==> config.mk <==
export PLATFORM = ihp-sg13g2
export DESIGN_NAME = mem_avalon_master_flat
export DESIGN_NICKNAME = d
export VERILOG_FILES = /design/src/rtl/mem_avalon_master_if.sv /design/src/rtl/mem_avalon_master.sv /design/src/flat_wrapper.sv
export SDC_FILE = /design/constraint.sdc
export NUM_CORES = 1
export LEC_CHECK = 0
export ABC_AREA = 1
export BUFFER_PORTS_ARGS = -buffer_cell sg13g2_buf_2
export CORE_UTILIZATION = 52
export CTS_CLUSTER_DIAMETER = 60
export DETAILED_ROUTE_END_ITERATION = 10
export PLACE_DENSITY = 0.85
export REMOVE_ABC_BUFFERS = 1
export SYNTH_ARGS = -nofsm -noshare
export SYNTH_HDL_FRONTEND = slang
export SYNTH_SLANG_ARGS = --single-unit
==> constraint.sdc <==
create_clock -name CLK -period 1.5 [get_ports CLK]
set_input_delay 0.3 -clock CLK [delete_from_list [all_inputs] [get_ports CLK]]
set_output_delay 0.3 -clock CLK [all_outputs]
set_load 0.01 [all_outputs]
==> src/rtl/mem_avalon_master_if.sv <==
// mem_avalon_master_if: Avalon-MM bus bundle between the MEM-stage master and a memory slave.
interface mem_avalon_master_if;
    logic [31:0] avm_address;
    logic        avm_read;
    logic        avm_write;
    logic [31:0] avm_writedata;
    logic [3:0]  avm_byteenable;
    logic        avm_waitrequest;
    logic [31:0] avm_readdata;
    logic        avm_readdatavalid;
    modport master (
        output avm_address, avm_read, avm_write, avm_writedata, avm_byteenable,
        input  avm_waitrequest, avm_readdata, avm_readdatavalid
    );
    modport slave (
        input  avm_address, avm_read, avm_write, avm_writedata, avm_byteenable,
        output avm_waitrequest, avm_readdata, avm_readdatavalid
    );
endinterface

==> src/rtl/mem_avalon_master.sv <==
// mem_avalon_master: MEM-stage load/store to Avalon-MM master bridge with pipeline stall.
// Define MISALIGN_TRAP_EN to trap misaligned halfword/word accesses instead of issuing them.
module mem_avalon_master (
    input  logic                CLK,
    input  logic                RST_n,
    input  logic                MemRead,
    input  logic                MemWrite,
    input  logic [2:0]          funct3,
    input  logic [31:0]         Address,
    input  logic [31:0]         WriteData,
    mem_avalon_master_if.master avm,
    output logic [31:0]         oData,
    output logic                stall,
    output logic                done,
    output logic                oMisalign
);
    typedef enum logic [1:0] {IDLE, BUS, WAIT, DONE} state_t;
    state_t      state, nxt;
    logic        req, is_rd, mis, mis_req, accept;
    logic [2:0]  f3;
    logic [1:0]  off;
    logic [3:0]  be;
    logic [31:0] wd, ld;
    logic [7:0]  ld_b;
    logic [15:0] ld_h;
    assign req = MemRead | MemWrite;
`ifdef MISALIGN_TRAP_EN
    assign mis_req = (funct3[1:0] == 2'b01) ? Address[0] : (funct3[1:0] != 2'b00) && (Address[1:0] != 2'b00);
`else
    assign mis_req = 1'b0;
`endif
    assign be = (funct3[1:0] == 2'b00) ? 4'b0001 << Address[1:0] :
                (funct3[1:0] == 2'b01) ? 4'b0011 << {Address[1], 1'b0} : 4'b1111;
    assign wd = (funct3[1:0] == 2'b00) ? {4{WriteData[7:0]}} :
                (funct3[1:0] == 2'b01) ? {2{WriteData[15:0]}} : WriteData;
    // Lane selection uses the offset latched at request time, not the live Address.
    assign ld_b = avm.avm_readdata[{off, 3'b000} +: 8];
    assign ld_h = avm.avm_readdata[{off[1], 4'b0000} +: 16];
    assign ld   = (f3[1:0] == 2'b00) ? {{24{ld_b[7] & ~f3[2]}}, ld_b} :
                  (f3[1:0] == 2'b01) ? {{16{ld_h[15] & ~f3[2]}}, ld_h} : avm.avm_readdata;
    assign accept    = (state == BUS) && !avm.avm_waitrequest;
    assign done      = state == DONE;
    assign oMisalign = done & mis;
    assign stall     = (state == IDLE && req) || state == BUS || state == WAIT;
    always_comb begin
        nxt = state;
        case (state)
            IDLE:    nxt = !req ? IDLE : mis_req ? DONE : BUS;
            BUS:     nxt = avm.avm_waitrequest ? BUS : (is_rd && !avm.avm_readdatavalid) ? WAIT : DONE;
            WAIT:    nxt = avm.avm_readdatavalid ? DONE : WAIT;
            default: nxt = IDLE;
        endcase
    end
    always_ff @(posedge CLK or negedge RST_n) begin
        if (!RST_n) state <= IDLE;
        else        state <= nxt;
    end
    always_ff @(posedge CLK or negedge RST_n) begin
        if (!RST_n) begin
            avm.avm_address    <= '0;
            avm.avm_read       <= 1'b0;
            avm.avm_write      <= 1'b0;
            avm.avm_writedata  <= '0;
            avm.avm_byteenable <= '0;
            oData              <= '0;
            is_rd              <= 1'b0;
            mis                <= 1'b0;
            f3                 <= '0;
            off                <= '0;
        end else begin
            if (state == IDLE && req) begin
                avm.avm_address    <= {Address[31:2], 2'b00};
                avm.avm_byteenable <= be;
                avm.avm_writedata  <= wd;
                avm.avm_read       <= MemRead & ~mis_req;
                avm.avm_write      <= ~MemRead & ~mis_req;
                is_rd              <= MemRead;
                mis                <= mis_req;
                f3                 <= funct3;
                off                <= Address[1:0];
                if (mis_req) oData <= '0;
            end
            if (accept) begin
                avm.avm_read  <= 1'b0;
                avm.avm_write <= 1'b0;
            end
            if ((accept || state == WAIT) && is_rd && avm.avm_readdatavalid) oData <= ld;
        end
    end
endmodule
==> src/flat_wrapper.sv <==
// flat-port wrapper written by rule: the top's interface ports become plain ports
module mem_avalon_master_flat 
  (CLK, RST_n, MemRead, MemWrite, funct3, Address, WriteData, oData, stall, done, oMisalign, avm_avm_address, avm_avm_read, avm_avm_write, avm_avm_writedata, avm_avm_byteenable, avm_avm_waitrequest, avm_avm_readdata, avm_avm_readdatavalid);
  mem_avalon_master_if avm_i ();
  input  logic CLK;
  input  logic RST_n;
  input  logic MemRead;
  input  logic MemWrite;
  input  logic [2:0] funct3;
  input  logic [31:0] Address;
  input  logic [31:0] WriteData;
  output logic [31:0] oData;
  output logic stall;
  output logic done;
  output logic oMisalign;
  output wire logic [$bits(avm_i.avm_address)-1:0] avm_avm_address;
  output wire logic [$bits(avm_i.avm_read)-1:0] avm_avm_read;
  output wire logic [$bits(avm_i.avm_write)-1:0] avm_avm_write;
  output wire logic [$bits(avm_i.avm_writedata)-1:0] avm_avm_writedata;
  output wire logic [$bits(avm_i.avm_byteenable)-1:0] avm_avm_byteenable;
  input wire logic [$bits(avm_i.avm_waitrequest)-1:0] avm_avm_waitrequest;
  input wire logic [$bits(avm_i.avm_readdata)-1:0] avm_avm_readdata;
  input wire logic [$bits(avm_i.avm_readdatavalid)-1:0] avm_avm_readdatavalid;
  assign avm_avm_address = avm_i.avm_address;
  assign avm_avm_read = avm_i.avm_read;
  assign avm_avm_write = avm_i.avm_write;
  assign avm_avm_writedata = avm_i.avm_writedata;
  assign avm_avm_byteenable = avm_i.avm_byteenable;
  assign avm_i.avm_waitrequest = avm_avm_waitrequest;
  assign avm_i.avm_readdata = avm_avm_readdata;
  assign avm_i.avm_readdatavalid = avm_avm_readdatavalid;
  mem_avalon_master u_core (.CLK(CLK), .RST_n(RST_n), .MemRead(MemRead), .MemWrite(MemWrite), .funct3(funct3), .Address(Address), .WriteData(WriteData), .avm(avm_i), .oData(oData), .stall(stall), .done(done), .oMisalign(oMisalign));
endmodule
==> ihp-sg13g2_excerpts/config.mk <==
# From ihp-sg13g2/config.mk (excerpt)
# A value set with ?= is a default, which the design's own settings replace.
export DONT_USE_CELLS += \
sg13g2_lgcp_1 \
sg13g2_sighold \
sg13g2_slgcp_1 \
sg13g2_dfrbp_2
export CORE_MARGIN ?= 17.5
export PLACE_DENSITY ?= 0.65
export MIN_ROUTING_LAYER    ?= Metal2
export MAX_ROUTING_LAYER    ?= Metal5
==> ihp-sg13g2_excerpts/tech.lef <==
# From ihp-sg13g2/lef/sg13g2_tech.lef (excerpt)
LAYER Metal2
  TYPE ROUTING ;
  DIRECTION VERTICAL ;
  PITCH 0.48 ;
  WIDTH 0.20 ;
END Metal2
LAYER Metal3
  TYPE ROUTING ;
  DIRECTION HORIZONTAL ;
  PITCH 0.42 ;
  WIDTH 0.20 ;
END Metal3
LAYER Metal4
  TYPE ROUTING ;
  DIRECTION VERTICAL ;
  PITCH 0.48 ;
  WIDTH 0.20 ;
END Metal4
LAYER Metal5
  TYPE ROUTING ;
  DIRECTION HORIZONTAL ;
  PITCH 0.42 ;
  WIDTH 0.20 ;
END Metal5
# From ihp-sg13g2/lef/sg13g2_stdcell.lef (excerpt)
SITE CoreSite
  CLASS CORE ;
  SIZE 0.48 BY 3.78 ;
END CoreSite
==> ihp-sg13g2_excerpts/setRC.tcl <==
# From ihp-sg13g2/setRC.tcl (excerpt)
# Resistance in kohm and capacitance in pF, per um of wire. Final timing uses extracted values instead.
set_layer_rc -layer Metal2 -resistance 2.53519E-03 -capacitance 1.69121E-04
set_layer_rc -layer Metal3 -resistance 1.54329E-03 -capacitance 1.82832E-04
set_layer_rc -layer Metal4 -resistance 6.31424E-04 -capacitance 1.66454E-04
set_layer_rc -layer Metal5 -resistance 6.84051E-04 -capacitance 8.57431E-05
set_wire_rc -signal -resistance 2.07259E-03 -capacitance 1.73072E-04
set_wire_rc -clock -resistance 2.48603E-03 -capacitance 1.44812E-04
==> ihp-sg13g2_excerpts/cells.lib <==
/* Excerpt of the cell library that the flow read, with its values unchanged. Cells: for some kinds
   of gate, the type with the most instances after synthesis of run 1. It also covers part of the
   worst setup path after synthesis of run 1. Some of that path's arcs have their delay table, with
   only the index points near the path's slews and loads. Everything else is left out. */
/* ihp-sg13g2/lib/sg13g2_stdcell_typ_1p20V_25C.lib */
library (sg13g2_stdcell_typ_1p20V_25C) {
  delay_model : table_lookup;
  capacitive_load_unit (1,pf);
  leakage_power_unit : "1pW";
  time_unit : "1ns";
  voltage_unit : "1V";
  input_threshold_pct_fall : 50;
  input_threshold_pct_rise : 50;
  nom_temperature : 25;
  nom_voltage : 1.2;
  output_threshold_pct_fall : 50;
  output_threshold_pct_rise : 50;
  slew_lower_threshold_pct_fall : 20;
  slew_lower_threshold_pct_rise : 20;
  slew_upper_threshold_pct_fall : 80;
  slew_upper_threshold_pct_rise : 80;
  operating_conditions (sg13g2_stdcell_typ_1p20V_25C) {
    process : 1;
    temperature : 25;
    voltage : 1.2;
  }
  lu_table_template (TIMING_DELAY_7x7ds1) {
    variable_1 : input_net_transition;
    variable_2 : total_output_net_capacitance;
  }
  cell (sg13g2_buf_1) {
    area : 7.2576;
    pin (X) {
      direction : "output";
      function : "A";
      timing () {
        related_pin : "A";
        timing_sense : positive_unate;
        timing_type : combinational;
        cell_rise (TIMING_DELAY_7x7ds1) {
          index_1 ("0.0186, 0.0966");
          index_2 ("0.0234, 0.039, 0.0648");
          values ( \
            "0.115315, 0.158891, 0.230819", \
            "0.149228, 0.192875, 0.26469" \
          );
        }
      }
    }
    pin (A) {
      direction : "input";
      capacitance : 0.00226339;
    }
  }
  cell (sg13g2_buf_2) {
    area : 9.072;
    pin (X) {
      direction : "output";
      function : "A";
      timing () {
        related_pin : "A";
        timing_sense : positive_unate;
        timing_type : combinational;
        cell_rise (TIMING_DELAY_7x7ds1) {
          index_1 ("0.0186, 0.0966");
          index_2 ("0.001, 0.0468");
          values ( \
            "0.0560683, 0.126202", \
            "0.0935084, 0.164723" \
          );
        }
      }
    }
    pin (A) {
      direction : "input";
      capacitance : 0.00261926;
    }
  }
  cell (sg13g2_dfrbpq_1) {
    area : 48.9888;
    cell_leakage_power : 510.516;
    pin (Q) {
      direction : "output";
      function : "IQ";
    }
    pin (CLK) {
      direction : "input";
      capacitance : 0.00276968;
    }
    pin (D) {
      direction : "input";
      capacitance : 0.00141962;
    }
    pin (RESET_B) {
      direction : "input";
      capacitance : 0.00508666;
    }
    ff (IQ,IQN) {
      clear : "RESET_B'";
      clocked_on : "CLK";
      next_state : "D";
    }
  }
  cell (sg13g2_inv_1) {
    area : 5.4432;
    cell_leakage_power : 63.0032;
    pin (Y) {
      direction : "output";
      function : "!(A)";
      timing () {
        related_pin : "A";
        timing_sense : negative_unate;
        timing_type : combinational;
        cell_rise (TIMING_DELAY_7x7ds1) {
          index_1 ("0.0186, 0.0966");
          index_2 ("0.001, 0.0234");
          values ( \
            "0.0205647, 0.0848969", \
            "0.0398334, 0.127379" \
          );
        }
      }
    }
    pin (A) {
      direction : "input";
      capacitance : 0.00286745;
    }
  }
  cell (sg13g2_mux2_1) {
    area : 18.144;
    cell_leakage_power : 246.339;
    pin (X) {
      direction : "output";
      function : "(!S*A0)+(S*A1)";
    }
    pin (A0) {
      direction : "input";
      capacitance : 0.00278055;
    }
    pin (A1) {
      direction : "input";
      capacitance : 0.00288461;
    }
    pin (S) {
      direction : "input";
      capacitance : 0.00505031;
    }
  }
  cell (sg13g2_nand2_1) {
    area : 7.2576;
    cell_leakage_power : 81.2456;
    pin (Y) {
      direction : "output";
      function : "!(A*B)";
      timing () {
        related_pin : "A";
        timing_sense : negative_unate;
        timing_type : combinational;
        cell_rise (TIMING_DELAY_7x7ds1) {
          index_1 ("0.0186, 0.0966");
          index_2 ("0.001, 0.0234, 0.039");
          values ( \
            "0.022718, 0.0868603, 0.130096", \
            "0.0437056, 0.129513, 0.174291" \
          );
        }
        cell_fall (TIMING_DELAY_7x7ds1) {
          index_1 ("0.0186, 0.0966, 0.174");
          index_2 ("0.001, 0.0234");
          values ( \
            "0.0301493, 0.124142", \
            "0.0529312, 0.165599", \
            "0.0657727, 0.201198" \
          );
        }
      }
    }
    pin (A) {
      direction : "input";
      capacitance : 0.00288593;
    }
    pin (B) {
      direction : "input";
      capacitance : 0.00297812;
    }
  }
  cell (sg13g2_nand2b_1) {
    area : 9.072;
    pin (Y) {
      direction : "output";
      function : "!(!A_N*B)";
      timing () {
        related_pin : "B";
        timing_sense : negative_unate;
        timing_type : combinational;
        cell_fall (TIMING_DELAY_7x7ds1) {
          index_1 ("0.0186, 0.0966, 0.174");
          index_2 ("0.001, 0.0234");
          values ( \
            "0.0378554, 0.132506", \
            "0.0611691, 0.167966", \
            "0.0754259, 0.198831" \
          );
        }
      }
    }
    pin (A_N) {
      direction : "input";
      capacitance : 0.00224218;
    }
    pin (B) {
      direction : "input";
      capacitance : 0.00302537;
    }
  }
  cell (sg13g2_o21ai_1) {
    area : 9.072;
    cell_leakage_power : 126.64;
    pin (Y) {
      direction : "output";
      function : "!((A1+A2)*B1)";
    }
    pin (A1) {
      direction : "input";
      capacitance : 0.00337155;
    }
    pin (A2) {
      direction : "input";
      capacitance : 0.0033406;
    }
    pin (B1) {
      direction : "input";
      capacitance : 0.00320963;
    }
  }
}
# == Cells and area after synthesis of run 1, for the excerpt's cell types ==
# synth_cells_by_type
lib_cell,n,total_area_um2
dfrbpq_1,108,5290.8
nand2_1,103,747.5
inv_1,54,293.9
o21ai_1,50,453.6
mux2_1,48,870.9
nand2b_1,27,244.9
buf_1,16,116.1
buf_2,9,81.6
types not in the excerpt (18),188,2032.1
all cells,603,10131.6

# == Worst setup path after synthesis of run 1, arc by arc ==
# OpenSTA, ideal clock, no wires.
# synth_launch
path_kind,input-to-output
input_arrival_ns,0.3000
# synth_path_arcs
lib_cell,pins,edge_in_out,input_transition_ns,fanout,load_pF,arc_delay_ns
inv_1,A to Y,fall to rise,0.0000,2,0.0062,0.0295
nand2b_1,B to Y,rise to fall,0.0294,1,0.0028,0.0490
nand2_1,A to Y,fall to rise,0.0328,1,0.0027,0.0316
buf_2,A to X,rise to rise,0.0265,9,0.0252,0.0970
buf_2,A to X,rise to rise,0.0622,10,0.0293,0.1208
buf_1,A to X,rise to rise,0.0710,10,0.0344,0.1690
nand2_1,A to Y,rise to fall,0.1484,1,0.0100,0.1129
# synth_path_end
t_arrival_ns,0.9097
t_required_ns,1.2000
path_slack_ns,0.2903

==> results of run 1 <==
==> per-stage QoR <==
step	total power, mW	util	hold WS, ns
after global routing	13.8	0.686	0.167
after global placement	10.6	0.645	0.281
after CTS	13.2	0.686	0.171
after floorplan	8.83	-	0.288
final	13.1	0.686	0.189
after detailed placement	10.8	0.645	0.290
==> power breakdown <==
group,internal (mW),switching [mW]
Clock,1.60,0.787
Sequential,5.87,0.564
Combinational,2.14,2.17
Total,9.61,3.52
==> what timing repair did <==
action / CTS / global route
resized for setup: 0 / 1
setup endpoints to repair: 0 / 1
hold endpoints to repair: 0 / 0
setup buffers: 0 / 0
==> placed cells by master, fill, tap and decap left out, drive strengths merged <==
master / netlist / final
a21o: 1 / 1
a21oi: 40 / 40
a22oi: 1 / 1
buf: 37 / 307
dfrbpq: 108 / 108
inv: 57 / 61
mux2: 48 / 48
nand2: 105 / 105
nand2b: 27 / 27
nand3: 35 / 35
nor2: 35 / 35
nor2b: 24 / 24
nor3: 33 / 33
o21ai: 50 / 50
tielo: 1 / 3
xnor2: 1 / 1
==> metal layers <==
| metal | up-vias | global-route usage | wire length (µm) |
|---|---|---|---|
| Metal1 | 2598 | - | - |
| Metal2 | 2284 | 0.253 | 12100 |
| Metal3 | 142 | 0.170 | 10900 |
| Metal4 | 14 | 0.00148 | 636 |
| Metal5 | - | 0.000692 | 99 |
==> path summary, 6_finish.rpt <==
check	from	to	slack [ns]	cells after the start
max	u_core.state[0]	stall	0.11	6
max reg2reg	u_core.state[0]	u_core.oData[27]	0.27	7
min in group asynchronous	RST_n	u_core.avm.avm_writedata[26]	0.25	1
max in group asynchronous	RST_n	u_core.oData[19]	0.78	3
min	WriteData[20]	u_core.avm.avm_writedata[20]	0.19	3
min reg2reg	u_core.avm.avm_writedata[0]	u_core.avm.avm_writedata[0]	0.29	2
==> critical path, delay by kind of cell (launching register included) <==
kind                   cells  cell delay, ns
and+or+nand+nor            3            0.27
DFF                        1            0.22
buffers and inverters      3            0.32
==> state kept, by name, summed over array words and instances (netlist names) <==
name and count:
u_core.off 2, u_core.is_rd 1, u_core.f3 3, u_core.avm.avm_writedata 32, u_core.avm.avm_byteenable 4, u_core.avm.avm_address 30, u_core.avm.avm_write 1, u_core.avm.avm_read 1
u_core.state 2, u_core.oData 32
==> logic make-up after synthesis <==
kind of cell,Yosys count
buf+inv,94
xor+xnor,1
flops,108
mux,48
compound gates,92
other cells,1
simple gates,259
==> final cells by class <==
| class | count | area share |
|---|---|---|
| repair buffers | 290 | 0.193 |
| clock inverters | 4 | 0.00168 |
| multi-input cells | 400 | 0.313 |
| inverters | 57 | 0.0254 |
| flip-flops and latches | 108 | 0.407 |
| clock buffers | 17 | 0.0577 |
| tie cells | 3 | 0.00168 |
==> flow_metrics.env, run 1 <==
export IMPL_synthCells=603
export IMPL_violations="fanout limit"
export IMPL_num_rows=36
export IMPL_taps=0
export IMPL_drt_initial_drc_count=272
export IMPL_antenna_found_initial=0
export IMPL_htree_num_levels=4
export IMPL_fp_dieW_um=175
export IMPL_final_layout_size_suffix_gt1_frac=0.325
export IMPL_grt_pass1_wl_um=36100
export IMPL_worstPathCellList="nor2_1 > nand2_1 > buf_4 > buf_1 > nand2_1 > buf_2"
export IMPL_grt_pass1_vias=5257
export IMPL_dp_hpwl_um=19700
export IMPL_postLayoutCellArea_um2=13000
export IMPL_place_congestion=0.597
export IMPL_yosysSeqAreaShare=0.522
export IMPL_synth_seq_cells=108
export IMPL_clkTransAtPathRegs_ns=0.03
export IMPL_synthTopCellsByCount="dfrbpq_1 (108), nand2_1 (103), inv_1 (54)"
export IMPL_leakage_nw=477
export IMPL_hold_viol=0
export IMPL_synth_main_ff_cell="dfrbpq_1"
export IMPL_io_pins=210
export IMPL_relSlewSlack=0.840
export IMPL_layout_worst_path_cycle_share=0.929
export IMPL_insertion_delay_ns=0.29
export IMPL_status="complete, but fails checks"
export IMPL_cp_start_kind="flop"
export IMPL_syn_area_per_cell_um2=16.8
export IMPL_crit_required_ns=1.20
export IMPL_cts_buffers=17
export IMPL_areaGrowthSynthToFinish_pct=28.3
export IMPL_grt_max_degree=17
export IMPL_synth_mux_area_fraction=0.0860
export IMPL_drv_cap=0
export IMPL_final_setup_viol_count=0
export IMPL_placed_cell_area_um2=12200
export IMPL_n_fill_cell=860
export IMPL_cpMaxStageDelayCell="dfrbpq_1"
export IMPL_yosysMostFrequentCell="dfrbpq_1"
export IMPL_fmaxAchievable_mhz=718
export IMPL_end_kind="primary output"
export IMPL_diodes=0
export IMPL_dr_pass1_iters=4
export IMPL_slew_violations=0
export IMPL_cp_max_fo=7
export IMPL_ys_types=26
export IMPL_dieArea_um2=30500
export IMPL_crit_type="flop to primary output"
export IMPL_cts_root_buf="buf_8"
export IMPL_dp_cells=858
export IMPL_numPortBuffers=206
export IMPL_cts_hold_fix_buffers=0
export IMPL_seqCellArea_um2=5290
export IMPL_cpMostUsedCell="nand2_1"
export IMPL_vias=5038
export IMPL_yosys_area_share_xor_xnor=0.00143
export IMPL_synth_cell_area_um2=10100
export IMPL_slowest_delay_ns=0.22
export IMPL_setup_tns_final_ns=0
export IMPL_track_usage=0.104
export IMPL_coreArea_um2=18900
export IMPL_powerDensity_nw_per_um2=1010
export IMPL_drc=0
export IMPL_peakVddDrop_v=0.0102
export IMPL_synthSimpleGateAreaFrac=0.231
export IMPL_wire_per_inst_um=27.1
export IMPL_cts_tree="done"
export IMPL_tightest_slew_ns=0.402
export IMPL_finClkSkew_ns=0.00234
export IMPL_yosysWarnings=1
export IMPL_dp_slack_ns=0.132
export IMPL_grt_overflow_total=0
export IMPL_instances_no_fill=879
export IMPL_start_util=0.535
export IMPL_worst_endpoint_arrival_ns=1.09
export IMPL_ys_top_cells_by_area="dfrbpq_1 (52%), mux2_1 (8.6%), nand2_1 (7.4%)"
export IMPL_antenna_left=0
export IMPL_fp_dieH_um=175
export IMPL_cts_sinks=108
export IMPL_synth_compound_gate_area_share=0.0829
export IMPL_yosys_area_top_type="dfrbpq_1"
export IMPL_rsz0062_at_grt="no"
export IMPL_cts_buffer_depth=2
export IMPL_nNetsFinal=982
export IMPL_synth_comb_area_leader="simple AND/OR/NAND/NOR gates"
export IMPL_routed_wl_um=23800
export IMPL_drv_fanout=1
export IMPL_layout_min_cycle_time_ns=1.39
export IMPL_worstHoldPathType="input port to flop"
export IMPL_multi_input_area_um2=4070
export IMPL_vias_per_cell=5.73
export IMPL_synth_top_area_frac=0.522
export IMPL_fin_ws_ns=0.107
Power figures use the tool's default switching activity.
==> inputs of run 2 (changes only) <==
ABC_AREA = default   (was 1)
CORE_UTILIZATION = 51   (was 52)
PLACE_DENSITY = 0.84   (was 0.85)
SLEW_MARGIN = 20   (was default)
==> flow_metrics.env, run 2 <==
export IMPL_grt_pass1_wl_um=35700
export IMPL_layout_commonest_cell="buf_2"
export IMPL_drv_fanout=1
export IMPL_io_pins=210
export IMPL_dp_slack_ns=0.121
export IMPL_cp_start_kind="flop"
export IMPL_syn_area_per_cell_um2=19.0
export IMPL_diodes=0
export IMPL_tightest_slew_ns=0.372
export IMPL_areaGrowthSynthToFinish_pct=26.9
export IMPL_peakVddDrop_v=0.00889
export IMPL_violations="fanout limit"
export IMPL_synth_main_ff_cell="dfrbpq_1"
export IMPL_final_layout_size_suffix_gt1_frac=0.315
export IMPL_ys_types=31
export IMPL_grt_max_degree=17
export IMPL_finClkSkew_ns=0.00695
export IMPL_routed_wl_um=23200
export IMPL_vias_per_cell=5.95
export IMPL_pwr_share_seq=0.524
export IMPL_vias=4666
export IMPL_synth_cell_area_um2=9800
export IMPL_switching_power_mw=3.20
export IMPL_cts_setup_buffers=0
export IMPL_synth_seq_cells=108
export IMPL_htree_num_levels=4
export IMPL_yosysMostFrequentCell="dfrbpq_1"
export IMPL_drv_cap=0
export IMPL_numPortBuffers=206
export IMPL_cts_tree="done"
export IMPL_dp_hpwl_um=19500
export IMPL_wl_metal3_um=10800
export IMPL_n_fill_cell=898
export IMPL_drc=0
export IMPL_grt_pass1_vias=5037
export IMPL_grt_overflow_total=0
export IMPL_power_total_mw=12.0
export IMPL_powerDensity_nw_per_um2=964
export IMPL_switching_share=0.267
export IMPL_relSlewSlack=0.852
export IMPL_synthCells=516
export IMPL_synthTopCellsByCount="dfrbpq_1 (108), mux2_1 (57), o21ai_1 (54)"
export IMPL_worst_endpoint_arrival_ns=1.03
export IMPL_holdPathStages=2
export IMPL_placed_cell_area_um2=12000
export IMPL_start_util=0.521
export IMPL_track_usage=0.103
export IMPL_rsz0062_at_grt="no"
export IMPL_holdPathEnd="u_core.avm.avm_address[14]"
export IMPL_wire_per_inst_um=29.6
export IMPL_ff2ff_setup_slack_ns=0.25
export IMPL_wl_metal2_um=11600
export IMPL_top_layer_used="Metal4"
export IMPL_dieArea_um2=30100
export IMPL_taps=0
export IMPL_yosysSeqAreaShare=0.540
export IMPL_cts_root_buf="buf_4"
export IMPL_nNetsFinal=887
export IMPL_worstHoldPathType="input port to flop"
export IMPL_reg2regPathDepth=6
export IMPL_rr_endpoint="u_core.oData[26]"
export IMPL_dr_pass1_iters=4
export IMPL_largestRegisters="u_core.avm.avm_writedata (32), u_core.oData (32), u_core.avm.avm_address (30)"
export IMPL_cts_buffers=17
export IMPL_postCtsResizedCells=0
export IMPL_cts_buffer_depth=2
export IMPL_insertion_delay_ns=0.34
export IMPL_cp_max_fo=8
export IMPL_comb_power_share=0.354
export IMPL_fp_dieW_um=174
export IMPL_wl_metal4_um=865
export IMPL_rr_startpoint="u_core.state[1]"
export IMPL_multi_input_area_um2=3860
export IMPL_fp_dieH_um=174
export IMPL_coreArea_um2=18800
export IMPL_min_from="Address[14]"
export IMPL_cts_sinks=108
export IMPL_yosys_area_top_type="dfrbpq_1"
export IMPL_antenna_found_initial=0
export IMPL_clkTransAtPathRegs_ns=0.04
export IMPL_slew_violations=0
export IMPL_layout_worst_path_cycle_share=0.888
export IMPL_synth_top_area_frac=0.540
export IMPL_drt_initial_drc_count=341
export IMPL_postLayoutCellArea_um2=12400
export IMPL_cts_hold_fix_buffers=0
export IMPL_end_kind="primary output"
export IMPL_clockPowerShare=0.123
export IMPL_crit_required_ns=1.20
export IMPL_place_congestion=0.590
export IMPL_antenna_left=0
export IMPL_intPower_mw=8.79
export IMPL_fmaxAchievable_mhz=751
export IMPL_status="complete, but fails checks"
export IMPL_seqCellArea_um2=5290
export IMPL_final_cell_mix="buf_2 (211), dfrbpq_1 (108), buf_1 (69)"
export IMPL_crit_type="flop to primary output"
export IMPL_fin_ws_ns=0.168
export IMPL_num_rows=36
export IMPL_ys_top_cells_by_area="dfrbpq_1 (54%), mux2_1 (11%), o21ai_1 (5.0%)"
export IMPL_leakage_nw=494
export IMPL_hold_viol=0
export IMPL_final_setup_viol_count=0
export IMPL_startpoint="u_core.state[0]"
export IMPL_layout_min_cycle_time_ns=1.33
export IMPL_yosysWarnings=1
==> run 2: cells by family after synthesis <==
kind of cell,count (synthesis),share of synthesized area
and+or+nand+nor,164,0.153
muxes,65,0.137
other,1,0.000741
DFF,108,0.540
AOI/OAI and AO/OA,109,0.104
buffers and inverters,69,0.0655
==> run 2: how the worst max path moves through the flow <==
stage	cells past startpoint	to
final	4	stall
after global placement	5	u_core.avm.avm_writedata[29]
after CTS	4	stall
after detailed placement	7	u_core.oData[26]
after floorplan	2	u_core.avm.avm_address[10]
after global routing	4	stall
==> run 2: area by class of cell <==
class | count | area share
clock buffer | 17 | 0.0315
clock inverter | 4 | 0.00175
inverter | 21 | 0.0104
multi-input combinational | 338 | 0.310
sequential | 108 | 0.425
tie | 3 | 0.00175
timing repair buffer | 293 | 0.219
==> run 2: worst max-delay path, cell delays in order, from the launching register on <==
cell and delay [ns]:
dfrbpq_1 0.19, buf_1 0.14, nor4_1 0.20, nor2_1 0.07
buf_2 0.09
==> run 2: stage by stage <==
step                TNS, ns  hold WS [ns]  std cells  utilization
finish                    0         0.159        784        0.661
global placement          0         0.272        760        0.638
global route              0         0.123        784        0.661
floorplan           -162.27         0.287        470            -
CTS                       0         0.134        784        0.661
detailed placement        0         0.277        763        0.639
==> run 2: routing by layer <==
metal | vias to the layer above | GRT usage
Metal5 | - | 0
Metal4 | 0 | 0.00343
Metal3 | 140 | 0.167
Metal2 | 2086 | 0.252
Metal1 | 2440 | -
==> run 2: power by group through the flow <==
stage / registers, mW / clock network (mW) / logic (mW)
finish: 6.28 / 1.47 / 4.24
global route: 6.39 / 1.60 / 4.60
CTS: 6.29 / 1.51 / 4.25
detailed placement: 6.32 / 0 / 4.25
floorplan: 6.56 / 0 / 2.26
global placement: 6.29 / 0 / 4.08
==> inputs of run 3 (changes only) <==
CORE_UTILIZATION = 55   (was 51)
PLACE_DENSITY = 0.89   (was 0.84)
clock period = 1.7 ns   (was 1.5 ns; I/O delays follow)
==> flow_metrics.env, run 3 (synthesized netlist as in run 2, its figures left out) <==
export IMPL_tightest_slew_ns=0.385
export IMPL_final_layout_size_suffix_gt1_frac=0.306
export IMPL_htree_num_levels=4
export IMPL_place_congestion=0.595
export IMPL_numPortBuffers=206
export IMPL_placed_cell_area_um2=11800
export IMPL_crit_required_ns=1.36
export IMPL_cp_max_fo=8
export IMPL_peakVddDrop_v=0.0143
export IMPL_fin_ws_ns=0.345
export IMPL_start_util=0.573
export IMPL_crit_type="flop to primary output"
export IMPL_rr_startpoint="u_core.state[0]"
export IMPL_dieArea_um2=28400
export IMPL_grt_max_degree=17
export IMPL_insertion_delay_ns=0.34
export IMPL_clkTransAtPathRegs_ns=0.04
export IMPL_hold_viol=0
export IMPL_dr_pass1_iters=5
export IMPL_finClkSkew_ns=0.0103
export IMPL_ff2ff_setup_slack_ns=0.42
export IMPL_areaGrowthSynthToFinish_pct=24.3
export IMPL_fmaxAchievable_mhz=738
export IMPL_n_fill_cell=747
export IMPL_antenna_found_initial=0
export IMPL_largestRegisters="u_core.avm.avm_writedata (32), u_core.oData (32), u_core.avm.avm_address (30)"
export IMPL_status="complete, but fails checks"
export IMPL_power_total_mw=10.5
export IMPL_layout_commonest_cell="buf_2"
export IMPL_setup_tns_final_ns=0
export IMPL_dp_slack_ns=0.268
export IMPL_dp_hpwl_um=19400
export IMPL_cts_hold_fix_buffers=0
export IMPL_cts_setup_buffers=0
export IMPL_worstHoldPathType="input port to flop"
export IMPL_taps=0
export IMPL_vias=4911
export IMPL_antenna_left=0
export IMPL_rr_endpoint="u_core.avm.avm_writedata[3]"
export IMPL_drv_fanout=1
export IMPL_fp_dieH_um=168
export IMPL_final_setup_viol_count=0
export IMPL_startpoint="u_core.state[0]"
export IMPL_cts_buffer_depth=2
export IMPL_rsz0062_at_grt="no"
export IMPL_final_core_util=0.713
export IMPL_instances_no_fill=774
export IMPL_cts_root_buf="buf_4"
export IMPL_slew_violations=0
export IMPL_postLayoutCellArea_um2=12200
export IMPL_diodes=0
export IMPL_worst_endpoint_arrival_ns=1.01
export IMPL_holdPathStages=2
export IMPL_holdPathEnd="u_core.avm.avm_address[24]"
export IMPL_grt_pass1_vias=4962
export IMPL_coreArea_um2=17100
export IMPL_routed_wl_um=23800
export IMPL_layout_worst_path_cycle_share=0.797
export IMPL_drv_cap=0
export IMPL_drc=0
export IMPL_wire_per_inst_um=30.7
export IMPL_min_from="Address[24]"
export IMPL_cts_tree="done"
export IMPL_relSlewSlack=0.847
export IMPL_powerDensity_nw_per_um2=864
export IMPL_end_kind="primary output"
export IMPL_nNetsFinal=877
export IMPL_track_usage=0.111
export IMPL_drt_initial_drc_count=326
export IMPL_num_rows=34
export IMPL_fp_dieW_um=168
export IMPL_vias_per_cell=6.34
export IMPL_reg2regPathDepth=7
export IMPL_postCtsResizedCells=0
export IMPL_leakage_nw=400
export IMPL_layout_min_cycle_time_ns=1.35
export IMPL_cts_buffers=17
export IMPL_final_cell_mix="buf_2 (212), dfrbpq_1 (108), buf_1 (69)"
export IMPL_grt_pass1_wl_um=35600
export IMPL_cts_sinks=108
export IMPL_cp_start_kind="flop"
export IMPL_grt_overflow_total=0
export IMPL_dp_cells=753
export IMPL_io_pins=210
export IMPL_fin_hold_ws_ns=0.187
export IMPL_violations="fanout limit"
-- run 3: power by group --
group	internal, mW	switching [mW]
Combinational	1.84	1.77
Clock	0.718	0.604
Sequential	5.07	0.507
-- run 3: area by class of cell --
type                    instances  area [µm²]  area share
tie cells                       3        21.8     0.00179
clock buffers                  17         392      0.0322
multi-input cells             338        3860       0.317
inverters                      21         129      0.0106
clock inverters                 4        21.8     0.00179
repair buffers                283        2460       0.202
flip-flops and latches        108        5290       0.435
-- run 3: worst max-delay path: stages, from the launching register on --
cell and delay, ns:
dfrbpq_1 0.19, buf_1 0.14, nor4_1 0.18, nor2_1 0.07, buf_2 0.09
-- run 3: per-layer routing --
layer	track usage	wire length, µm
Metal5	0	55
Metal4	0.00385	1060
Metal3	0.173	10700
Metal2	0.277	12000
-- run 3: worst max path at each step --
| stage | endpoint | slack (ns) | depth (start not counted) |
|---|---|---|---|
| after global placement | u_core.oData[28] | 0.34 | 7 |
| after CTS | stall | 0.34 | 4 |
| after detailed placement | u_core.oData[25] | 0.27 | 7 |
| after floorplan | u_core.avm.avm_address[10] | -2.08 | 2 |
| after global routing | stall | 0.24 | 4 |
| final | stall | 0.35 | 4 |
